This design was run with a modified .lib file in place of the original IHP SG13G2 PDK's. Gate delays, capacitances and power were changed (see the excerpt below), so these are not the results of the original IHP SG13G2. The PDK's .lef, .gds and wire RC files are unchanged.

<file path="src/rtl/gpu_mem_arbiter.sv">
// N-channel round-robin arbiter onto a single external memory port, with
// in-order channel-ID tracking so each downstream response returns to its issuer.
package constants_pkg;
  localparam int ADDR_WIDTH = 32;
  localparam int DATA_WIDTH = 32;
endpackage

module gpu_mem_arbiter #(
  parameter int NUM_CHANNELS    = 4,
  parameter int ADDR_WIDTH      = constants_pkg::ADDR_WIDTH,
  parameter int DATA_WIDTH      = constants_pkg::DATA_WIDTH,
  parameter int MAX_OUTSTANDING = 4,
  localparam int CH = $clog2(NUM_CHANNELS),
  localparam int OW = $clog2(MAX_OUTSTANDING + 1)
) (
  input  logic                               clk,
  input  logic                               rst_n,
  input  logic [NUM_CHANNELS-1:0]            c_req_vld,
  output logic [NUM_CHANNELS-1:0]            c_req_rdy,
  input  logic [NUM_CHANNELS*ADDR_WIDTH-1:0] c_req_addr,
  output logic [NUM_CHANNELS-1:0]            c_rsp_vld,
  input  logic [NUM_CHANNELS-1:0]            c_rsp_rdy,
  output logic [NUM_CHANNELS*DATA_WIDTH-1:0] c_rsp_data,
  output logic                               m_req_vld,
  input  logic                               m_req_rdy,
  output logic [ADDR_WIDTH-1:0]              m_req_addr,
  input  logic                               m_rsp_vld,
  output logic                               m_rsp_rdy,
  input  logic [DATA_WIDTH-1:0]              m_rsp_data,
  output logic [OW-1:0]                      outstanding,
  output logic                               err_orphan_rsp
);

  localparam int PW = $clog2(MAX_OUTSTANDING);

  logic                  slot_vld;
  logic [ADDR_WIDTH-1:0] slot_addr;
  logic [CH-1:0]         rr_ptr;
  logic [CH-1:0]         grant;
  logic [CH-1:0]         rr_next;
  logic                  req_found;
  logic                  can_accept;
  logic                  fifo_full;
  logic                  fifo_empty;
  logic                  push;
  logic                  pop;
  logic [CH-1:0]         id_fifo [MAX_OUTSTANDING];
  logic [PW-1:0]         wr_ptr;
  logic [PW-1:0]         rd_ptr;
  logic [OW-1:0]         count;
  logic [CH-1:0]         head;

  assign fifo_full  = (count == OW'(MAX_OUTSTANDING));
  assign fifo_empty = (count == '0);
  assign can_accept = !slot_vld || m_req_rdy;
  assign head       = id_fifo[rd_ptr];

  // Search starts at rr_ptr so the last granted channel drops to lowest priority.
  always_comb begin
    req_found = 1'b0;
    grant     = '0;
    for (int k = 0; k < NUM_CHANNELS; k++) begin
      if (!req_found && c_req_vld[(int'(rr_ptr) + k) % NUM_CHANNELS]) begin
        req_found = 1'b1;
        grant     = CH'((int'(rr_ptr) + k) % NUM_CHANNELS);
      end
    end
  end

  assign rr_next = (grant == CH'(NUM_CHANNELS - 1)) ? '0 : grant + 1'b1;
  assign push    = rst_n && req_found && can_accept && !fifo_full;

  always_comb begin
    c_req_rdy = '0;
    if (push) c_req_rdy[grant] = 1'b1;
  end

  // Responses follow the FIFO head; full FIFO blocks pushes even if popping now.
  always_comb begin
    c_rsp_vld = '0;
    m_rsp_rdy = 1'b0;
    if (rst_n && !fifo_empty) begin
      c_rsp_vld[head] = m_rsp_vld;
      m_rsp_rdy       = c_rsp_rdy[head];
    end
  end

  assign pop         = m_rsp_vld && m_rsp_rdy;
  assign c_rsp_data  = {NUM_CHANNELS{m_rsp_data}};
  assign m_req_vld   = slot_vld;
  assign m_req_addr  = slot_addr;
  assign outstanding = count;

  always_ff @(posedge clk) begin
    if (!rst_n) begin
      slot_vld       <= 1'b0;
      slot_addr      <= '0;
      rr_ptr         <= '0;
      wr_ptr         <= '0;
      rd_ptr         <= '0;
      count          <= '0;
      err_orphan_rsp <= 1'b0;
    end else begin
      if (push) begin
        slot_vld  <= 1'b1;
        slot_addr <= c_req_addr[int'(grant)*ADDR_WIDTH +: ADDR_WIDTH];
        rr_ptr    <= rr_next;
        wr_ptr    <= wr_ptr + 1'b1;
      end else if (m_req_rdy) begin
        slot_vld <= 1'b0;
      end
      if (pop) rd_ptr <= rd_ptr + 1'b1;
      case ({push, pop})
        2'b10:   count <= count + 1'b1;
        2'b01:   count <= count - 1'b1;
        default: count <= count;
      endcase
      if (m_rsp_vld && fifo_empty) err_orphan_rsp <= 1'b1;
    end
  end

  always_ff @(posedge clk) begin
    if (push) id_fifo[wr_ptr] <= grant;
  end

endmodule
</file>
<file path="config.mk">
export PLATFORM = ihp-sg13g2
export DESIGN_NAME = gpu_mem_arbiter
export DESIGN_NICKNAME = d
export VERILOG_FILES = /design/src/rtl/gpu_mem_arbiter.sv
export SDC_FILE = /design/constraint.sdc
export NUM_CORES = 1
export LEC_CHECK = 0
export BUFFER_PORTS_ARGS = -buffer_cell sg13g2_buf_2
export CAP_MARGIN = 20
export CORE_ASPECT_RATIO = 0.8
export CORE_MARGIN = 17
export CORE_UTILIZATION = 42
export CTS_BUF_LIST = sg13g2_buf_8
export DETAILED_ROUTE_END_ITERATION = 8
export LIB_FILES = /design/modified/sg13g2_stdcell_typ_1p20V_25C.lib
export PLACE_DENSITY_LB_ADDON = 0.1
export SYNTH_ARGS = -nofsm -noshare
export SYNTH_HDL_FRONTEND = slang
export SYNTH_SLANG_ARGS = --single-unit
</file>
<file path="constraint.sdc">
create_clock -name clk -period 2.1 [get_ports clk]
set_clock_uncertainty 0.05 [all_clocks]
set_input_delay 0.21 -clock clk [delete_from_list [all_inputs] [get_ports clk]]
set_output_delay 0.21 -clock clk [all_outputs]
set_load 0.01 [all_outputs]
</file>
<file path="ihp-sg13g2_excerpts/config.mk">
# From ihp-sg13g2/config.mk (excerpt)
# A value set with ?= is a default, which the design's own settings replace.
export DONT_USE_CELLS += \
sg13g2_lgcp_1 \
sg13g2_sighold \
sg13g2_slgcp_1 \
sg13g2_dfrbp_2
export IO_PLACER_V ?= Metal2
export IO_PLACER_H ?= Metal3
export MIN_ROUTING_LAYER    ?= Metal2
export MAX_ROUTING_LAYER    ?= Metal5
</file>
<file path="ihp-sg13g2_excerpts/tech.lef">
# From ihp-sg13g2/lef/sg13g2_tech.lef (excerpt)
LAYER Metal2
  TYPE ROUTING ;
  DIRECTION VERTICAL ;
  PITCH 0.48 ;
  WIDTH 0.20 ;
END Metal2
LAYER Metal3
  TYPE ROUTING ;
  DIRECTION HORIZONTAL ;
  PITCH 0.42 ;
  WIDTH 0.20 ;
END Metal3
LAYER Metal4
  TYPE ROUTING ;
  DIRECTION VERTICAL ;
  PITCH 0.48 ;
  WIDTH 0.20 ;
END Metal4
LAYER Metal5
  TYPE ROUTING ;
  DIRECTION HORIZONTAL ;
  PITCH 0.42 ;
  WIDTH 0.20 ;
END Metal5
# From ihp-sg13g2/lef/sg13g2_stdcell.lef (excerpt)
SITE CoreSite
  CLASS CORE ;
  SIZE 0.48 BY 3.78 ;
END CoreSite
</file>
<file path="ihp-sg13g2_excerpts/setRC.tcl">
# From ihp-sg13g2/setRC.tcl (excerpt)
# kohm/um and pF/um, for estimates until the routed wires are extracted.
set_layer_rc -layer Metal2 -resistance 2.53519E-03 -capacitance 1.69121E-04
set_layer_rc -layer Metal3 -resistance 1.54329E-03 -capacitance 1.82832E-04
set_layer_rc -layer Metal4 -resistance 6.31424E-04 -capacitance 1.66454E-04
set_layer_rc -layer Metal5 -resistance 6.84051E-04 -capacitance 8.57431E-05
set_wire_rc -signal -resistance 2.07259E-03 -capacitance 1.73072E-04
set_wire_rc -clock -resistance 2.48603E-03 -capacitance 1.44812E-04
</file>
<file path="ihp-sg13g2_excerpts/modified/cells.lib">
/* modified .lib (not the original values) */
/* Excerpt of the modified library that the flow read. It holds, for a selection of cell families,
   the type with the most instances after synthesis (run 1). Some cells of the worst setup path
   after layout (run 1) are included. Some of that path's arcs have their delay table, with only the
   index points near the path's slews and loads. Of an arc's conditions, only those that set its
   delay on the path are kept. Further tables are examples, with their first few index points only.
   Everything else is left out. */
/* /design/modified/sg13g2_stdcell_typ_1p20V_25C.lib (modified) */
library (sg13g2_stdcell_typ_1p20V_25C) {
  delay_model : table_lookup;
  capacitive_load_unit (1,pf);
  leakage_power_unit : "1pW";
  time_unit : "1ns";
  voltage_unit : "1V";
  input_threshold_pct_fall : 50;
  input_threshold_pct_rise : 50;
  nom_voltage : 1.2;
  output_threshold_pct_fall : 50;
  output_threshold_pct_rise : 50;
  slew_lower_threshold_pct_fall : 20;
  slew_lower_threshold_pct_rise : 20;
  slew_upper_threshold_pct_fall : 80;
  slew_upper_threshold_pct_rise : 80;
  power_lut_template (POWER_7x7ds1) {
    variable_1 : input_transition_time;
    variable_2 : total_output_net_capacitance;
  }
  lu_table_template (TIMING_DELAY_7x7ds1) {
    variable_1 : input_net_transition;
    variable_2 : total_output_net_capacitance;
  }
  power_lut_template (passive_POWER_7x1ds1) {
    variable_1 : input_transition_time;
  }
  cell (sg13g2_a21oi_1) {
    area : 9.072;
    cell_leakage_power : 62.9624;
    pin (Y) {
      direction : "output";
      function : "!((A1*A2)+B1)";
      max_capacitance : 0.3;
    }
    pin (A1) {
      direction : "input";
      capacitance : 0.00283308;
      rise_capacitance : 0.00280676;
      fall_capacitance : 0.0028594;
    }
    pin (A2) {
      direction : "input";
      capacitance : 0.00286652;
      rise_capacitance : 0.00291007;
      fall_capacitance : 0.00282297;
    }
    pin (B1) {
      direction : "input";
      capacitance : 0.00270559;
      rise_capacitance : 0.00277187;
      fall_capacitance : 0.00263932;
    }
  }
  cell (sg13g2_a22oi_1) {
    area : 10.8486;
    pin (Y) {
      direction : "output";
      function : "!((A1*A2)+(B1*B2))";
      max_capacitance : 0.3;
      timing () {
        related_pin : "A2";
        timing_sense : negative_unate;
        timing_type : combinational;
        when : "(A1 * B1)";
        cell_rise (TIMING_DELAY_7x7ds1) {
          index_1 ("0.0186, 0.0966");
          index_2 ("0.001, 0.0234, 0.039");
          values ( \
            "0.100068, 0.313237, 0.459076", \
            "0.149043, 0.3683, 0.515041" \
          );
        }
      }
    }
    pin (A1) {
      direction : "input";
      capacitance : 0.00291739;
      rise_capacitance : 0.00289574;
      fall_capacitance : 0.00293905;
    }
    pin (A2) {
      direction : "input";
      capacitance : 0.00290995;
      rise_capacitance : 0.00295824;
      fall_capacitance : 0.00286167;
    }
    pin (B1) {
      direction : "input";
      capacitance : 0.0028556;
      rise_capacitance : 0.00298455;
      fall_capacitance : 0.00272666;
    }
    pin (B2) {
      direction : "input";
      capacitance : 0.00283447;
      rise_capacitance : 0.00289406;
      fall_capacitance : 0.00277488;
    }
  }
  cell (sg13g2_and2_1) {
    area : 9.072;
    cell_leakage_power : 148.619;
    pin (X) {
      direction : "output";
      function : "(A*B)";
      max_capacitance : 0.3;
      timing () {
        related_pin : "A";
        timing_sense : positive_unate;
        timing_type : combinational;
        cell_rise (TIMING_DELAY_7x7ds1) {
          index_1 ("0.0186, 0.0966, 0.174");
          index_2 ("0.001, 0.0234, 0.039");
          values ( \
            "0.108728, 0.221534, 0.293207", \
            "0.161519, 0.275922, 0.34747", \
            "0.196162, 0.31192, 0.383839" \
          );
        }
      }
    }
    pin (A) {
      direction : "input";
      capacitance : 0.00254256;
      rise_capacitance : 0.00254437;
      fall_capacitance : 0.00254074;
    }
    pin (B) {
      direction : "input";
      capacitance : 0.00253612;
      rise_capacitance : 0.0025895;
      fall_capacitance : 0.00248274;
    }
  }
  cell (sg13g2_buf_1) {
    area : 7.2576;
    cell_leakage_power : 98.1821;
    pin (X) {
      direction : "output";
      function : "A";
      max_capacitance : 0.3;
      timing () {
        related_pin : "A";
        timing_sense : positive_unate;
        timing_type : combinational;
        cell_rise (TIMING_DELAY_7x7ds1) {
          index_1 ("0.0186, 0.0966");
          index_2 ("0.001, 0.0234, 0.039");
          values ( \
            "0.0690843, 0.160288, 0.220858", \
            "0.115334, 0.207427, 0.268096" \
          );
        }
      }
      internal_power () {
        related_pin : "A";
        rise_power (POWER_7x7ds1) {
          index_1 ("0.0186, 0.0966");
          index_2 ("0.001, 0.0234, 0.039");
          values ( \
            "0.00302864, 0.00324594, 0.00324036", \
            "0.00288482, 0.00306293, 0.00310363" \
          );
        }
      }
    }
    pin (A) {
      direction : "input";
      capacitance : 0.00212759;
      rise_capacitance : 0.00215517;
      fall_capacitance : 0.00210001;
    }
  }
  cell (sg13g2_dfrbpq_1) {
    area : 48.9888;
    cell_leakage_power : 260.363;
    pin (Q) {
      direction : "output";
      function : "IQ";
      max_capacitance : 0.3;
      timing () {
        related_pin : "CLK";
        timing_sense : non_unate;
        timing_type : rising_edge;
        cell_rise (TIMING_DELAY_7x7ds1) {
          index_1 ("0.0186, 0.0966");
          index_2 ("0.001, 0.0234");
          values ( \
            "0.14537, 0.206047", \
            "0.180311, 0.241523" \
          );
        }
      }
    }
    pin (CLK) {
      direction : "input";
      capacitance : 0.00196647;
      rise_capacitance : 0.00210824;
      fall_capacitance : 0.00180108;
      internal_power () {
        rise_power (passive_POWER_7x1ds1) {
          index_1 ("0.0186, 0.0966");
          values ( \
            "0.00574434, 0.00554346" \
          );
        }
      }
    }
    pin (D) {
      direction : "input";
      capacitance : 0.00100793;
      rise_capacitance : 0.00100077;
      fall_capacitance : 0.0010151;
    }
    pin (RESET_B) {
      direction : "input";
      capacitance : 0.00361153;
      rise_capacitance : 0.00361858;
      fall_capacitance : 0.00360565;
    }
    ff (IQ,IQN) {
      clear : "RESET_B'";
      clocked_on : "CLK";
      next_state : "D";
    }
  }
  cell (sg13g2_inv_1) {
    area : 5.4432;
    cell_leakage_power : 62.3732;
    pin (Y) {
      direction : "output";
      function : "!(A)";
      max_capacitance : 0.3;
      timing () {
        related_pin : "A";
        timing_sense : negative_unate;
        timing_type : combinational;
        cell_rise (TIMING_DELAY_7x7ds1) {
          index_1 ("0.0186, 0.0966");
          index_2 ("0.001, 0.0234");
          values ( \
            "0.0357826, 0.147721", \
            "0.0693101, 0.221639" \
          );
        }
      }
    }
    pin (A) {
      direction : "input";
      capacitance : 0.00246601;
      rise_capacitance : 0.00251051;
      fall_capacitance : 0.00242151;
    }
  }
  cell (sg13g2_mux2_1) {
    area : 18.144;
    pin (X) {
      direction : "output";
      function : "(!S*A0)+(S*A1)";
      max_capacitance : 0.3;
      timing () {
        related_pin : "S";
        timing_sense : negative_unate;
        timing_type : combinational;
        when : "(A0 * !A1)";
        cell_fall (TIMING_DELAY_7x7ds1) {
          index_1 ("0.0186, 0.0966, 0.174");
          index_2 ("0.001, 0.0234, 0.039");
          values ( \
            "0.209297, 0.309073, 0.363625", \
            "0.259708, 0.359375, 0.414111", \
            "0.291832, 0.391321, 0.446282" \
          );
        }
      }
    }
    pin (A0) {
      direction : "input";
      capacitance : 0.00216883;
      rise_capacitance : 0.00220195;
      fall_capacitance : 0.0021357;
    }
    pin (A1) {
      direction : "input";
      capacitance : 0.00225;
      rise_capacitance : 0.00228298;
      fall_capacitance : 0.00221701;
    }
    pin (S) {
      direction : "input";
      capacitance : 0.00393924;
      rise_capacitance : 0.00397534;
      fall_capacitance : 0.00390314;
    }
  }
  cell (sg13g2_mux4_1) {
    area : 38.1024;
    cell_leakage_power : 344.082;
    pin (X) {
      direction : "output";
      function : "(A0*(!S0*!S1))+(A1*(S0*!S1))+(A2*(!S0*S1))+(A3*(S0*S1))";
      max_capacitance : 0.3;
      internal_power () {
        related_pin : "S1";
        rise_power (POWER_7x7ds1) {
          index_1 ("0.0186, 0.0966, 0.174");
          index_2 ("0.001, 0.0234, 0.039");
          values ( \
            "0.00699028, 0.00727153, 0.00731449", \
            "0.00726608, 0.00760673, 0.00762911", \
            "0.00752171, 0.00777936, 0.00784704" \
          );
        }
      }
    }
    pin (A0) {
      direction : "input";
      capacitance : 0.00217027;
      rise_capacitance : 0.00220419;
      fall_capacitance : 0.00213636;
    }
    pin (A1) {
      direction : "input";
      capacitance : 0.0021526;
      rise_capacitance : 0.00218443;
      fall_capacitance : 0.00212077;
    }
    pin (A2) {
      direction : "input";
      capacitance : 0.00216922;
      rise_capacitance : 0.00220178;
      fall_capacitance : 0.00213665;
    }
    pin (A3) {
      direction : "input";
      capacitance : 0.00221739;
      rise_capacitance : 0.00224904;
      fall_capacitance : 0.00218573;
    }
    pin (S0) {
      direction : "input";
      capacitance : 0.00643405;
      rise_capacitance : 0.00766791;
      fall_capacitance : 0.00520018;
    }
    pin (S1) {
      direction : "input";
      capacitance : 0.00391408;
      rise_capacitance : 0.00395717;
      fall_capacitance : 0.00387098;
    }
  }
  cell (sg13g2_nand2_1) {
    area : 7.2576;
    cell_leakage_power : 63.3716;
    pin (Y) {
      direction : "output";
      function : "!(A*B)";
      max_capacitance : 0.3;
      timing () {
        related_pin : "A";
        timing_sense : negative_unate;
        timing_type : combinational;
        cell_rise (TIMING_DELAY_7x7ds1) {
          index_1 ("0.0186, 0.0966, 0.174");
          index_2 ("0.001, 0.0234, 0.039");
          values ( \
            "0.0243083, 0.0929405, 0.139203", \
            "0.046765, 0.138579, 0.186491", \
            "0.0579719, 0.17474, 0.228374" \
          );
        }
      }
    }
    pin (A) {
      direction : "input";
      capacitance : 0.00253962;
      rise_capacitance : 0.00257632;
      fall_capacitance : 0.00250291;
    }
    pin (B) {
      direction : "input";
      capacitance : 0.00262075;
      rise_capacitance : 0.00272451;
      fall_capacitance : 0.00251698;
    }
  }
  cell (sg13g2_nor2_1) {
    area : 7.2576;
    cell_leakage_power : 42.291;
    pin (Y) {
      direction : "output";
      function : "!(A+B)";
      max_capacitance : 0.3;
    }
    pin (A) {
      direction : "input";
      capacitance : 0.00240214;
      rise_capacitance : 0.00237962;
      fall_capacitance : 0.00242465;
    }
    pin (B) {
      direction : "input";
      capacitance : 0.00230606;
      rise_capacitance : 0.00236429;
      fall_capacitance : 0.00224782;
    }
  }
  cell (sg13g2_nor2b_1) {
    area : 9.072;
    pin (Y) {
      direction : "output";
      function : "!(A+!B_N)";
      max_capacitance : 0.3;
      timing () {
        related_pin : "A";
        timing_sense : negative_unate;
        timing_type : combinational;
        cell_fall (TIMING_DELAY_7x7ds1) {
          index_1 ("0.0966, 0.174, 0.3294");
          index_2 ("0.001, 0.0234");
          values ( \
            "0.0469563, 0.130569", \
            "0.0593846, 0.168024", \
            "0.0749476, 0.224048" \
          );
        }
      }
    }
    pin (A) {
      direction : "input";
      capacitance : 0.00230955;
      rise_capacitance : 0.00236793;
      fall_capacitance : 0.00225117;
    }
    pin (B_N) {
      direction : "input";
      capacitance : 0.00179008;
      rise_capacitance : 0.00181394;
      fall_capacitance : 0.00176623;
    }
  }
  cell (sg13g2_nor2b_2) {
    area : 12.7008;
    pin (Y) {
      direction : "output";
      function : "!(A+!B_N)";
      max_capacitance : 0.6;
      timing () {
        related_pin : "B_N";
        timing_sense : positive_unate;
        timing_type : combinational;
        cell_rise (TIMING_DELAY_7x7ds1) {
          index_1 ("0.0186, 0.0966, 0.174");
          index_2 ("0.001, 0.0468");
          values ( \
            "0.0856275, 0.23324", \
            "0.127077, 0.274818", \
            "0.154595, 0.303201" \
          );
        }
      }
    }
    pin (A) {
      direction : "input";
      capacitance : 0.0044806;
      rise_capacitance : 0.0046041;
      fall_capacitance : 0.00435711;
    }
    pin (B_N) {
      direction : "input";
      capacitance : 0.00211757;
      rise_capacitance : 0.00215277;
      fall_capacitance : 0.00208238;
    }
  }
  cell (sg13g2_o21ai_1) {
    area : 9.072;
    cell_leakage_power : 65.8528;
    pin (Y) {
      direction : "output";
      function : "!((A1+A2)*B1)";
      max_capacitance : 0.3;
      timing () {
        related_pin : "A1";
        timing_sense : negative_unate;
        timing_type : combinational;
        cell_rise (TIMING_DELAY_7x7ds1) {
          index_1 ("0.0186, 0.0966");
          index_2 ("0.001, 0.0234");
          values ( \
            "0.108283, 0.362276", \
            "0.154464, 0.414772" \
          );
        }
      }
    }
    pin (A1) {
      direction : "input";
      capacitance : 0.00279839;
      rise_capacitance : 0.00287527;
      fall_capacitance : 0.0027215;
    }
    pin (A2) {
      direction : "input";
      capacitance : 0.0027727;
      rise_capacitance : 0.00292786;
      fall_capacitance : 0.00261754;
    }
    pin (B1) {
      direction : "input";
      capacitance : 0.00266399;
      rise_capacitance : 0.00273868;
      fall_capacitance : 0.0025893;
    }
  }
  cell (sg13g2_tiehi) {
    area : 7.2576;
    cell_leakage_power : 48.7755;
    pin (L_HI) {
      direction : "output";
      function : "1";
    }
  }
  cell (sg13g2_xnor2_1) {
    area : 14.5152;
    cell_leakage_power : 130.494;
    pin (Y) {
      direction : "output";
      function : "!(A^B)";
      max_capacitance : 0.3;
      timing () {
        related_pin : "A";
        timing_sense : non_unate;
        timing_type : combinational;
        cell_rise (TIMING_DELAY_7x7ds1) {
          index_1 ("0.0186, 0.0966, 0.174");
          index_2 ("0.001, 0.0234, 0.039");
          values ( \
            "0.0592917, 0.203192, 0.301218", \
            "0.0893122, 0.238255, 0.336678", \
            "0.107961, 0.26854, 0.367813" \
          );
        }
      }
    }
    pin (A) {
      direction : "input";
      capacitance : 0.00489096;
      rise_capacitance : 0.00491983;
      fall_capacitance : 0.00486208;
    }
    pin (B) {
      direction : "input";
      capacitance : 0.00442683;
      rise_capacitance : 0.00444536;
      fall_capacitance : 0.0044083;
    }
  }
}
</file>
The following results are with the modified .lib, not the original.
# [Word-level counts from Yosys, hierarchy flattened]
# Memory sizes are Yosys's and may differ from the RTL's. A register that Yosys moved wholly into a read port is not among the register bits.
# Index checks and enable logic that the tools add are counted.
[totals] regBits=43 ramBits=8 in_bits=172 output_inout_bits=174 elab_cells=93 n_memories=1
[op_classes] n_addsub=8 order_cmp=8 n_eq_ne=4 shifts=1 mux=36 n_bitwise=4 reduce_logical=24
[memory_table] name="id_fifo" depth=4 width=2 rd=1 rd_ports_with_merged_regs=1 wr=1 line="47" rtl="logic [CH-1:0] id_fifo [MAX_OUTSTANDING];"
[ops] op="$shiftx 128x8->32" count=1
[ops] op="$mux 1" count=19
[ops] op="$mux 2" count=7
[ops] op="$lt 3x4->1 const B" count=3
[ops] op="$logic_and 1x1->1" count=11
[ops] op="$bmux 1 s2" count=5
[ops] op="$lt 2x3->1 const B" count=3
[ops] op="$add 2x1->2 const B" count=4
[ops] op="$mux 4" count=2
[ops] op="$logic_not 1->1" count=6
[ops] op="$pmux 3 s2" count=1
[ops] op="$reduce_or 2->1" count=3
[ops] op="$add 2x2->2 const B" count=2
[ops] op="$and 4x4->4" count=1
[ops] op="$demux 1 s2" count=2
[ops] op="$eq 2x2->1 const B" count=2
[ops] op="$ge 2x1->1 const B" count=2
[ops] op="$reduce_bool 2->1" count=2
[ops] op="$add 3x1->3 const B" count=1
[ops] op="$and 1x1->1 const A" count=3
[ops] op="$eq 3x3->1 const B" count=1
[ops] op="$logic_not 3->1" count=1
[ops] op="$sub 3x1->3 const B" count=1
[ops] op="$eq 2x1->1 const B" count=1
[ops] op="$logic_or 1x1->1" count=1

# [Logic depth before layout (Yosys ltp)]
# Gate-level depths: netlist (run 1).
[depth] word_depth=19 ltp_mapped=9 ltp_nobuf=6

# [Worst setup path after synthesis (run 1)]
# Ideal clock, no wire load.
[synth_path] kind="register to register" startpoint="register (tool-made name)" endpoint="register count[1], in the netlist outstanding[1]" setup_ps=118 arrival_ps=1574 slack_ps=358 path_stages_with_launch=7 synth_period_minus_slack_ps=1742 cell_sequence="dfrbpq_1 > mux4_1 > mux4_1 > nor2b_2 > nor2b_1 > a22oi_1 > mux2_1"
[synth_rtl] element="end signal, assigned" line="114" rtl="2'b10: count <= count + 1'b1;"
[synth_rtl] element="end signal, assigned" line="115" rtl="2'b01: count <= count - 1'b1;"
[synth_rtl] element="end signal, assigned" line="116" rtl="default: count <= count;"
[synth_rtl] element="end, declared" line="50" rtl="logic [OW-1:0] count;"

# [The excerpt's cells in the synthesized netlist (run 1)]
[synth_cells_by_type] cell_type="buf_1" count=146 area_um2=1059.6
[synth_cells_by_type] cell_type="nand2_1" count=71 area_um2=515.3
[synth_cells_by_type] cell_type="dfrbpq_1" count=53 area_um2=2596.4
[synth_cells_by_type] cell_type="o21ai_1" count=40 area_um2=362.9
[synth_cells_by_type] cell_type="mux4_1" count=35 area_um2=1333.6
[synth_cells_by_type] cell_type="nor2_1" count=14 area_um2=101.6
[synth_cells_by_type] cell_type="inv_1" count=10 area_um2=54.4
[synth_cells_by_type] cell_type="mux2_1" count=8 area_um2=145.2
[synth_cells_by_type] cell_type="a21oi_1" count=6 area_um2=54.4
[synth_cells_by_type] cell_type="xnor2_1" count=3 area_um2=43.5
[synth_cells_by_type] cell_type="nor2b_1" count=3 area_um2=27.2
[synth_cells_by_type] cell_type="nor2b_2" count=2 area_um2=25.4
[synth_cells_by_type] cell_type="a22oi_1" count=2 area_um2=21.7
[synth_cells_by_type] cell_type="and2_1" count=2 area_um2=18.1
[synth_cells_by_type] cell_type="tiehi" count=1 area_um2=7.3
[synth_cells_by_type] cell_type="types not in the excerpt (10)" count=28 area_um2=301.2
[synth_cells_by_type] cell_type="all cells" count=424 area_um2=6667.8

# [Slew, load and delay along the final worst setup path (run 1)]
# Extracted parasitics: loads include the wires, and delays are computed at the effective capacitance, not at the whole load.
[layout_launch] kind="register to register" launch_clock_arrival_ns=0.2466
[layout_arcs] cell_type="dfrbpq_1" pins="CLK -> Q" edge_in_out="rise -> rise" input_wire_delay_ns=0.0000 input_transition_ns=0.0413 load_cap_pF=0.0173 arc_delay_ns=0.1997 t_out_ns=0.4462
[layout_arcs] cell_type="mux4_1" pins="S0 -> X" edge_in_out="rise -> fall" input_wire_delay_ns=0.0001 input_transition_ns=0.0726 load_cap_pF=0.0204 arc_delay_ns=0.4407 t_out_ns=0.8871
[layout_arcs] cell_type="mux4_1" pins="S0 -> X" edge_in_out="fall -> rise" input_wire_delay_ns=0.0005 input_transition_ns=0.1435 load_cap_pF=0.0085 arc_delay_ns=0.3854 t_out_ns=1.2730
[layout_arcs] cell_type="nor2b_2" pins="B_N -> Y" edge_in_out="rise -> rise" input_wire_delay_ns=0.0001 input_transition_ns=0.0846 load_cap_pF=0.0191 arc_delay_ns=0.1790 t_out_ns=1.4521
[layout_arcs] cell_type="nor2b_1" pins="A -> Y" edge_in_out="rise -> fall" input_wire_delay_ns=0.0002 input_transition_ns=0.1275 load_cap_pF=0.0079 arc_delay_ns=0.0808 t_out_ns=1.5331
[layout_arcs] cell_type="a22oi_1" pins="A2 -> Y" edge_in_out="fall -> rise" input_wire_delay_ns=0.0000 input_transition_ns=0.0547 load_cap_pF=0.0069 arc_delay_ns=0.1796 t_out_ns=1.7127
[layout_arcs] cell_type="mux2_1" pins="S -> X" edge_in_out="rise -> fall" input_wire_delay_ns=0.0001 input_transition_ns=0.1585 load_cap_pF=0.0018 arc_delay_ns=0.2891 t_out_ns=2.0019
[layout_capture] arrival_ns=2.0019 required_ns=2.1859 slack_ns=0.1840

The following results are with the modified .lib, not the original.
==> metrics.md, run 1 <==
| Metric | Value |
|---|---|
| First-pass GRT wire length | about 23,000 um |
| Compound-Gate Fraction of Synth Area | 6.77% |
| Fin area | between 8000 and 9000 um^2 |
| I/O Buffers | around 190 |
| Slew HR | between 80% and 90% |
| Placed instance area | approximately 8000 um^2 |
| Via count of the routed design | ~3,000 |
| Crit path capture type | flop |
| Worst slew pin tran | 0.265 ns |
| Layout Nets | ~730 |
| Most frequent cells in the layout | buf_2 (190), nand2_1 (71), dfrbpq_1 (53), tiehi (53), o21ai_1 (40) |
| Post-DP HPWL | roughly 13,000 um |
| DRT Pass-1 Iters | 4 |
| Yosys reg bits | 53 |
| Cell taking the most area after synthesis | dfrbpq_1 |
| Mux cell area share after synthesis | between 20 and 25% |
| RSZ-0062 raised after global routing | false |
| DR iter-0 viols | 161 |
| Final worst path period need | roughly 1.9 ns |
| Yosys warnings | 1 |
| CTS buffer count | 9 |
| Hold buffer count at cts | 0 |
| Pwr Density | around 280 nW/um^2 |
| Tap Count | 0 |
| Most used cell along the critical path | mux4_1 |
| CORE AREA | roughly 15,000 um^2 |
| Initial antenna violation count | 0 |
| Worst hold-check path type | in -> reg |
| Maximum clock frequency | 522 MHz |
| CTS tree | done |
| Reg2reg setup slack | between 0.15 and 0.2 ns |
| Longest Clk Path Bufs | 2 |
| Area of the mapped netlist | between 6000 and 7000 um^2 |
| Final setup fails | 0 |
| WL/cell | roughly 27 um |
| Max-slew violations | 0 |
| Pin count of the biggest net entering global routing | 9 |
| Ant diodes | 0 |
| CP Max Fanout | 5 |
| Die width | 175 um |
| Clock slew seen by the registers of the worst setup and hold paths | approximately 0.040 ns |
| Initial Utilization | between 40% and 50% |
| RR Endpoint | outstanding[1]$_SDFFE_PN0P_ |
| Final worst path period share | 91.2% |
| Peak supply drop | between 6 and 7 mV |
| XOR/XNOR Fraction of Synth Area | roughly 1.3% |
| R2r worst-path depth | 6 |
| CP max stage cell | mux4_1 |
| Netlist cell types | 25 |
| Startpoint types | flop |
| Final hold violations | 0 |
| Largest family of logic cells by synthesized area | multiplexers |
| Die area | around 26,000 um^2 |
| Global placement routability congestion | 0.576 |
| CTS Root Buffer Type | buf_8 |
| Top-area cell type share of the netlist area | 38.9% |
| Status | finished clean |
| Area grow syn2layout | 23.6% |
| Worst EP arrival | 2.00 ns |
| Io pins | 346 |
| Setup TNS | 0 ns |
| Cells after synthesis | 424 |
| CP Data Required Time | 2.19 ns |
| Routed Wire Length | ~15,000 um |
| DRC Markers | 0 |
| Simple-gate share of the synthesized area | around 13% |
| Crit Path Class | reg -> reg |
| Gr ovfl total | 0 |
| GRT Total Usage | 7.87% |
| Via/cell ratio | 5.28 |
| Leakage | 401 nW |
| Crit path to | outstanding[1]$_SDFFE_PN0P_ |
| Rows | 29 |
| Antenna Violating Nets Remaining | 0 |
| Commonest non-fill, non-tap cell in the layout | buf_2 |
| Vias in the first global route | about 3,200 |
| Max Cap Viol | 0 |
| Skew-Pair Late Insertion Delay | roughly 0.25 ns |
| Worst path max stage delay | 0.44 ns |
| Die Height | 147 um |
| Sequential share of the synthesized area | roughly 39% |
| Fillers | roughly 890 |
| Max-fanout violation count | 0 |
| CTS sink cnt | 53 |
| H-tree levels | 3 |
| Avg Cell Area, Syn | approximately 16 um^2 |
| CP cell instances | mux4_1, mux4_1, nor2b_2, nor2b_1, a22oi_1, mux2_1 |
| Main area contributors after synthesis | dfrbpq_1 (39%), mux4_1 (20%), buf_1 (16%) |
| Fraction of layout cells with a size suffix above 1 | a little under two fifths |
## state kept, by name, indices dropped and copies added, names as in the netlist, named ones only
signal and cells:
rd_ptr 2, m_req_vld 1, err_orphan_rsp 1, id_fifo 8, wr_ptr 2, m_req_addr 32
outstanding 3, rr_ptr 2
## worst min-delay path by stage
stage	startpoint	slack [ns]	cells past startpoint	endpoint
floorplan	id_fifo[1][1]$_DFFE_PP_	0.22	2	id_fifo[1][1]$_DFFE_PP_
global placement	id_fifo[1][1]$_DFFE_PP_	0.24	2	id_fifo[1][1]$_DFFE_PP_
detailed placement	id_fifo[1][1]$_DFFE_PP_	0.24	2	id_fifo[1][1]$_DFFE_PP_
CTS	m_req_rdy	0.15	3	m_req_vld$_SDFFE_PN0P_
global route	m_rsp_vld	0.16	3	err_orphan_rsp$_SDFFE_PN0P_
finish	m_req_rdy	0.17	3	m_req_vld$_SDFFE_PN0P_
## layout make-up
| type | instances | area, um^2 | share of cell area (%) |
|---|---|---|---|
| timing repair buffer | 226 | 2080 | 25.3 |
| clock inverter | 3 | 16.3 | 0.198 |
| clock buffer | 9 | 212 | 2.58 |
| multi-input combinational | 208 | 2890 | 35.1 |
| sequential | 53 | 2600 | 31.5 |
| tie | 53 | 385 | 4.67 |
| inverter | 10 | 58.1 | 0.705 |
## per-stage QoR
step | cells | hold WS, ns | power [W] | setup slack [ns] | util (%)
2_1_floorplan | 476 | 0.216 | 0.00165 | 0.358 | -
3_3_place_gp | 548 | 0.239 | 0.00192 | 0.116 | 52.0
4_1_cts | 560 | 0.152 | 0.00234 | 0.121 | 53.4
6_report | 562 | 0.170 | 0.00230 | 0.184 | 53.6
5_1_grt | 562 | 0.163 | 0.00249 | 0.0280 | 53.6
3_5_place_dp | 548 | 0.238 | 0.00194 | 0.0648 | 52.0
## worst max-delay path: cells and delay by family, from the launching register on
kind	cells	cell delay [ns]
mux	3	1.12
flops	1	0.20
simple gates	2	0.26
compound gates	1	0.18
## synth_stat cells
master and count:
nor2b_1 3, nor2_1 14, nand2b_1 2, o21ai_1 40, a22oi_1 2, and2_1 2
buf_1 146, nand2_1 71, inv_1 10, nor4_1 1, xor2_1 3, and3_1 1
nand3b_1 2, nor2b_2 2, buf_8 1, nand3_1 2, a21o_1 1, dfrbpq_1 53
mux2_1 8, nor3_1 10, buf_2 5, mux4_1 35, tiehi 1, xnor2_1 3
a21oi_1 6
## metal layers
layer	share of wire [%]	track usage, %	wire (um)	vias to the layer above
Metal5	0	0	0	-
Metal3	47	13.1	7140	60
Metal2	52	18.7	7860	1301
Metal1	-	-	-	1606
Metal4	1.5	0.409	226	0
## what timing repair did
| action | CTS | global route |
|---|---|---|
| setup buffers | 0 | 2 |
| endpoints found under the setup margin | 0 | 10 |
| gates resized for setup | 0 | 5 |
| endpoints found under the hold margin | 0 | 0 |
## kinds of logic (layout without fill, tap and decap cells)
| logic type | count (synthesis) | in the layout |
|---|---|---|
| compound gates | 49 | 49 |
| xor+xnor | 6 | 6 |
| buf+inv | 162 | 248 |
| flops | 53 | 53 |
| mux | 43 | 43 |
| other cells | 1 | 53 |
| simple gates | 110 | 110 |
## power breakdown
group          total, W  internal [W]  switching, W
Clock          0.000375      0.000170      0.000205
Combinational  0.000926      0.000473      0.000453
Sequential     0.000997      0.000900     0.0000975
Total           0.00230       0.00154      0.000756
No activity file was read; power rests on OpenSTA's default activity.
==> run 2, diff against run 1 <==
--- a/constraint.sdc
+++ b/constraint.sdc
@@ -4,2 +4,2 @@
 set_output_delay 0.21 -clock clk [all_outputs]
-set_load 0.01 [all_outputs]
+set_load 0.05 [all_outputs]
The following results are with the modified .lib, not the original.
==> run 2 against run 1 <==
First-iteration DRC count shrank 21%; setup slack got worse by 0.0074 ns; count of clock-buffer cells in the layout is the same; maximum frequency down 0.39%; sequential share of layout area is 0.15 points higher; die area did not move; largest cell class unchanged; hold slack worse by 0.0011 ns; combinational power increased by 33%; critical path depth increased by 2; via count grew 0.24%; design area is 0.46% lower; register-to-register slack gained 0.02 ns.
==> metrics.md, run 2 (synthesis results as in run 1) <==
| Metric | Value |
|---|---|
| Global placement routability congestion | 0.568 (was 0.576) |
| Setup TNS | 0 ns (unchanged) |
| Metal3 routed WL | 7480 um (was 7140 um) |
| H-tree levels | 3 (unchanged) |
| Via/cell ratio | 5.31 (was 5.28) |
| First-pass GRT wire length | 23,100 um (was 22,600 um) |
| Final worst path period need | 1.92 ns (about the same) |
| Commonest non-fill, non-tap cell in the layout | buf_2 (unchanged) |
| Max Cap Viol | 0 (unchanged) |
| Critical path buffers and inverters | 3 (was 0) |
| Final cell count without fillers | 560 (was 562) |
| Reg2reg setup slack | 0.20 ns (was 0.18 ns) |
| Critical path depth in cells | 8 (was 6) |
| Max reg flops | 32 (unchanged) |
| Fraction of layout cells with a size suffix above 1 | 37.7% (was 37.5%) |
| CP cell instances | nand2b_1, a21oi_1, nor3_1, buf_8, buf_2, nand2_1, nor2_1, buf_4 (was mux4_1, mux4_1, nor2b_2, nor2b_1, a22oi_1, mux2_1) |
| Max-slew violations | 0 (unchanged) |
| DRT Pass-1 Iters | 4 (unchanged) |
| Post-DP HPWL | 13,300 um (was 13,100 um) |
| Pin count of the biggest net entering global routing | 9 (unchanged) |
| Antenna Violating Nets Remaining | 0 (unchanged) |
| Longest Clk Path Bufs | 2 (unchanged) |
| Worst hold-check path type | in -> reg (unchanged) |
| Top Family by Delay on Critical Path | buffers and inverters (was multiplexers) |
| Pwr Density | 317 nW/um^2 (was 279 nW/um^2) |
| Initial antenna violation count | 0 (unchanged) |
| Worst EP arrival | 1.66 ns (was 2.00 ns) |
| Worst slew pin tran | 0.228 ns (was 0.265 ns) |
| Slew HR | 90.9% (was 89.4%) |
| Hold path depth | 3 (unchanged) |
| Tap Count | 0 (unchanged) |
| Hold Path Sink | err_orphan_rsp$_SDFFE_PN0P_ (was m_req_vld$_SDFFE_PN0P_) |
| Hold buffer count at cts | 0 (unchanged) |
| Routed Wire Length | 15,500 um (was 15,200 um) |
| Min-delay src | m_rsp_vld (was m_req_rdy) |
| CP Max Fanout | 7 (was 5) |
| Most frequent cells in the layout | buf_2 (192), nand2_1 (71), dfrbpq_1 (53), tiehi (53), o21ai_1 (40) (was buf_2 (190), nand2_1 (71), dfrbpq_1 (53), tiehi (53), o21ai_1 (40)) |
| Max-fanout violation count | 0 (unchanged) |
| RR Endpoint | outstanding[2]$_SDFFE_PN0P_ (was outstanding[1]$_SDFFE_PN0P_) |
| Fin area | 8200 um^2 (was 8240 um^2) |
| CTS Root Buffer Type | buf_8 (unchanged) |
| CP Data Required Time | 1.84 ns (was 2.19 ns) |
| Wire length on Metal2 | 7880 um (was 7860 um) |
| Skew-Pair Late Insertion Delay | 0.25 ns (about the same) |
| Crit Path Class | reg -> out (was reg -> reg) |
| DRC Markers | 0 (unchanged) |
| Leakage | 403 nW (was 401 nW) |
| Maximum clock frequency | 520 MHz (was 522 MHz) |
| Initial Utilization | 43.4% (unchanged) |
| R2r worst-path depth | 6 (unchanged) |
| Layout Nets | 731 (was 733) |
| I/O Buffers | 185 (unchanged) |
| Ant diodes | 0 (unchanged) |
| GRT Total Usage | 8.02% (was 7.87%) |
| Die Height | 147 um (unchanged) |
| CTS buffer count | 9 (unchanged) |
| Placed insts | 546 (was 548) |
| WL/cell | 27.6 um (was 27.1 um) |
| RSZ-0062 raised after global routing | false (unchanged) |
| Peak supply drop | 5.52 mV (was 6.95 mV) |
| Final worst path period share | 91.6% (was 91.2%) |
| Status | finished clean (unchanged) |
| Final setup fails | 0 (unchanged) |
| Clock slew seen by the registers of the worst setup and hold paths | 0.04 ns (about the same) |
| Placed instance area | 7940 um^2 (was 7980 um^2) |
| CTS tree | done (unchanged) |
| Die width | 175 um (unchanged) |
| Die area | 25,700 um^2 (unchanged) |
| Worst path max stage delay | 0.21 ns (was 0.44 ns) |
| Vias in the first global route | 3,271 (was 3,213) |
| CTS sink cnt | 53 (unchanged) |
| Via count of the routed design | 2,974 (was 2,967) |
| Rows | 29 (unchanged) |
| Startpoint types | flop (unchanged) |
| Gr ovfl total | 0 (unchanged) |
| Crit path capture type | primary output (was flop) |
| WL Metal4 | 118 um (was 226 um) |
| Area grow syn2layout | 23.0% (was 23.6%) |
| Io pins | 346 (unchanged) |
| CORE AREA | 15,400 um^2 (unchanged) |
| Final hold violations | 0 (unchanged) |
| CP max stage cell | dfrbpq_1 (was mux4_1) |
| DR iter-0 viols | 127 (was 161) |
[run 2: changes by cell type in the layout (fill, tap and decap cells not counted)]
cell,delta
nor3_1,+1
buf_4,+2
nor3_2,-1
buf_1,-4
inv_2,-1
inv_1,+1
buf_2,+2
buf_8,-2
[run 2: how the worst max path moves through the flow]
| stage | from | to |
|---|---|---|
| global placement | c_req_vld[0] | m_req_addr[9]$_SDFFE_PN0P_ |
| finish | rr_ptr[1]$_SDFFE_PN0P_ | c_req_rdy[1] |
| global route | rr_ptr[1]$_SDFFE_PN0P_ | c_req_rdy[3] |
| detailed placement | c_req_vld[0] | m_req_addr[29]$_SDFFE_PN0P_ |
| floorplan | rr_ptr[1]$_SDFFE_PN0P_ | c_req_rdy[0] |
| CTS | outstanding[0]$_SDFFE_PN0P_ | c_req_rdy[0] |
[run 2: worst min-delay path, stage by stage]
cell     delay (ns)
buf_2          0.08
a21oi_1        0.10
nor2_1         0.04
[run 2: layer usage]
metal	GRT usage (%)	share of wire, %	up-vias
Metal1	-	-	1605
Metal2	18.3	51	1325
Metal3	13.9	48	44
Metal4	0.409	0.76	0
Metal5	0	0	-
[run 2: metrics by stage]
step           utilization (%)  worst slack [ns]  power (W)  hold WS (ns)
6_report                  53.4             0.177    0.00260         0.169
5_1_grt                   53.4           0.00568    0.00280         0.161
4_1_cts                   53.2            0.0105    0.00264         0.155
3_5_place_dp              51.7             0.105    0.00225         0.240
3_3_place_gp              51.7             0.163    0.00223         0.236
2_1_floorplan                -            0.0280    0.00213         0.216
[run 2: report_power, final]
part           switching [W]  internal, W  total [W]
Clock               0.000205     0.000170   0.000375
Sequential         0.0000992     0.000900   0.000999
Combinational       0.000758     0.000471    0.00123
Total                0.00106      0.00154    0.00260
[run 2: cell type report]
type	instances	area (um^2)
clock buffer	9	212
clock inverter	3	16.3
fill	898	7160
inverter	10	56.2
multi-input combinational	208	2880
sequential	53	2600
tie	53	385
timing repair buffer	224	2050
[run 2: what timing repair did]
item,in CTS,in global routing
setup endpoints to repair,0,6
setup buffers,0,2
gates resized for setup,0,5
==> run 3, diff against run 2 <==
CORE_MARGIN = 24   (was 17)
The following results are with the modified .lib, not the original.
==> run 3 against run 2 <==
Sequential power hardly changed; sequential share of layout area is essentially flat; maximum frequency fell by 1.9%; final cell count unchanged; first-iteration DRC count is 32% higher; flip-flop and latch count stayed put; clock power up 4%; count of clock-buffer cells in the layout is the same; via count rose by 0.91%; critical path type unchanged; largest cell class unchanged.
==> metrics.md, run 3 (synthesis results as in run 1) <==
| Metric | Value |
|---|---|
| Status | finished clean (unchanged) |
| DR iter-0 viols | 168 (was 127) |
| H-tree levels | 3 (unchanged) |
| RR Endpoint | m_req_addr[15]$_SDFFE_PN0P_ (was outstanding[2]$_SDFFE_PN0P_) |
| Max Cap Viol | 0 (unchanged) |
| Worst slew pin tran | 0.237 ns (was 0.228 ns) |
| Footprint of the multi-input gates | 2890 um^2 (was 2880 um^2) |
| GRT Total Usage | 7.21% (was 8.02%) |
| Peak supply drop | 6.42 mV (was 5.52 mV) |
| Leakage | 409 nW (was 403 nW) |
| Register Area | 2600 um^2 (unchanged) |
| Tap Count | 0 (unchanged) |
| Pin count of the biggest net entering global routing | 9 (unchanged) |
| Startpoint types | flop (unchanged) |
| I/O Buffers | 185 (unchanged) |
| Gr ovfl total | 0 (unchanged) |
| Skew-Pair Late Insertion Delay | 0.26 ns (was 0.25 ns) |
| Crit path to | c_req_rdy[3] (was c_req_rdy[1]) |
| Layout Nets | 731 (unchanged) |
| Clock share of power | 14.9% (was 14.4%) |
| Worst EP arrival | 1.70 ns (was 1.66 ns) |
| R2r worst-path depth | 9 (was 6) |
| Commonest non-fill, non-tap cell in the layout | buf_2 (unchanged) |
| WL/cell | 29.8 um (was 27.6 um) |
| Pwr Total | 0.00263 W (was 0.00260 W) |
| Vias in the first global route | 3,250 (was 3,271) |
| Wire length on Metal2 | 8390 um (was 7880 um) |
| Final worst path period share | 93.3% (was 91.6%) |
| DRC Markers | 0 (unchanged) |
| Reg2reg setup slack | 0.20 ns (about the same) |
| DRT Pass-1 Iters | 4 (unchanged) |
| Reg-to-reg startpoint | rr_ptr[1]$_SDFFE_PN0P_ |
| Maximum clock frequency | 510 MHz (was 520 MHz) |
| Die area | 30,400 um^2 (was 25,700 um^2) |
| Rows | 29 (unchanged) |
| Via count of the routed design | 3,001 (was 2,974) |
| Routed Wire Length | 16,700 um (was 15,500 um) |
| Final setup fails | 0 (unchanged) |
| Ant diodes | 0 (unchanged) |
| Worst Slack Setup Final | 0.140 ns (was 0.177 ns) |
| Post-DP HPWL | 14,300 um (was 13,300 um) |
| Global placement routability congestion | 0.615 (was 0.568) |
| Io pins | 346 (unchanged) |
| CTS tree | done (unchanged) |
| Slew HR | 90.5% (was 90.9%) |
| Fraction of layout cells with a size suffix above 1 | 37.7% (unchanged) |
| Initial Utilization | 43.3% (was 43.4%) |
| CP Data Required Time | 1.84 ns (about the same) |
| Antenna Violating Nets Remaining | 0 (unchanged) |
| Via/cell ratio | 5.36 (was 5.31) |
| CP Launch Point | rr_ptr[1]$_SDFFE_PN0P_ (unchanged) |
| WL Metal4 | 194 um (was 118 um) |
| Most frequent cells in the layout | buf_2 (191), nand2_1 (71), dfrbpq_1 (53), tiehi (53), o21ai_1 (40) (was buf_2 (192), nand2_1 (71), dfrbpq_1 (53), tiehi (53), o21ai_1 (40)) |
| GR Util Metal3 | 12.5% (was 13.9%) |
| Pwr Density | 320 nW/um^2 (was 317 nW/um^2) |
| Busiest grt layer | Metal2 (unchanged) |
| Max-slew violations | 0 (unchanged) |
| Area grow syn2layout | 23.1% (was 23.0%) |
| Part of the power in registers | 38.2% (was 38.4%) |
| Clock slew seen by the registers of the worst setup and hold paths | 0.04 ns (about the same) |
| Metal2 usage | 16.5% (was 18.3%) |
| Final hold violations | 0 (unchanged) |
| Initial antenna violation count | 0 (unchanged) |
| CTS sink cnt | 53 (unchanged) |
| CP Max Fanout | 8 (was 7) |
| CTS buffer count | 9 (unchanged) |
| Gate power share | 46.9% (was 47.2%) |
| Final worst path period need | 1.96 ns (was 1.92 ns) |
| CTS Root Buffer Type | buf_8 (unchanged) |
| First-pass GRT wire length | 23,800 um (was 23,100 um) |
| P_sw | 0.00108 W (was 0.00106 W) |
| Metal4 usage | 0.264% (was 0.409%) |
| Longest Clk Path Bufs | 2 (unchanged) |
| Die width | 189 um (was 175 um) |
| Worst hold-check path type | in -> reg (unchanged) |
| Fillers | 891 (was 898) |
| Max reg flops | 32 (unchanged) |
| Metal3 routed WL | 8130 um (was 7480 um) |
| CORE AREA | 15,400 um^2 (about the same) |
| DP Worst Slack | 0.0891 ns (was 0.105 ns) |
| Pint | 0.00154 W (about the same) |
| Die Height | 161 um (was 147 um) |
| Crit path capture type | primary output (unchanged) |
| Net Sw Frac | 41.3% (was 40.8%) |
| Crit Path Class | reg -> out (unchanged) |
| Max-fanout violation count | 0 (unchanged) |
| Hold buffer count at cts | 0 (unchanged) |
==> run 3: critical path, cell delays in order (launching register included) <==
cell	delay (ns)
dfrbpq_1	0.22
a21o_1	0.21
a21oi_1	0.11
o21ai_1	0.25
buf_4	0.23
buf_8	0.12
buf_8	0.12
nor2_1	0.05
buf_4	0.15
==> run 3: how the worst min path moves through the flow <==
| stage | end | depth (start not counted) | slack, ns | startpoint |
|---|---|---|---|---|
| floorplan | id_fifo[1][1]$_DFFE_PP_ | 2 | 0.22 | id_fifo[1][1]$_DFFE_PP_ |
| global placement | id_fifo[3][1]$_DFFE_PP_ | 2 | 0.24 | id_fifo[3][1]$_DFFE_PP_ |
| detailed placement | id_fifo[1][1]$_DFFE_PP_ | 2 | 0.25 | id_fifo[1][1]$_DFFE_PP_ |
| CTS | err_orphan_rsp$_SDFFE_PN0P_ | 3 | 0.17 | m_rsp_vld |
| global route | err_orphan_rsp$_SDFFE_PN0P_ | 3 | 0.18 | m_rsp_vld |
| finish | m_req_vld$_SDFFE_PN0P_ | 3 | 0.19 | m_req_rdy |
==> run 3: timing repair <==
item / 4_1_cts / 5_1_grt
pin swaps: 0 / 2
setup endpoints to repair: 1 / 3
resized for setup: 2 / 6
setup buffers: 0 / 2
==> run 3: layout make-up <==
type	instances	area share, %
multi-input cells	208	35.2
flip-flops and latches	53	31.6
repair buffers	224	25.0
tie cells	53	4.69
clock buffers	9	2.59
inverters	10	0.685
clock inverters	3	0.199
==> run 3: power groups by stage <==
stage                     clock (W)  sequential (W)  combinational, W
after floorplan                   0         0.00129          0.000839
after global placement            0         0.00101           0.00123
after detailed placement          0         0.00102           0.00123
after CTS                  0.000408         0.00101           0.00124
after global routing       0.000448         0.00103           0.00134
final                      0.000391         0.00100           0.00123
==> run 3: per-stage QoR <==
step           TNS (ns)  instance area [um^2]  std cells  hold slack (ns)  util [%]
6_report              0                  8210        560            0.190      53.2
5_1_grt         -0.0238                  8210        560            0.180      53.2
3_5_place_dp          0                  7910        546            0.247      51.3
3_3_place_gp          0                  7910        546            0.237      51.3
4_1_cts               0                  8140        558            0.173      52.8
2_1_floorplan         0                  7050        476            0.216         -
==> run 3: per-layer routing <==
layer	up-vias	part of all wire [%]
Metal4	0	1.2
Metal1	1600	-
Metal5	-	0
Metal3	52	49
Metal2	1349	50
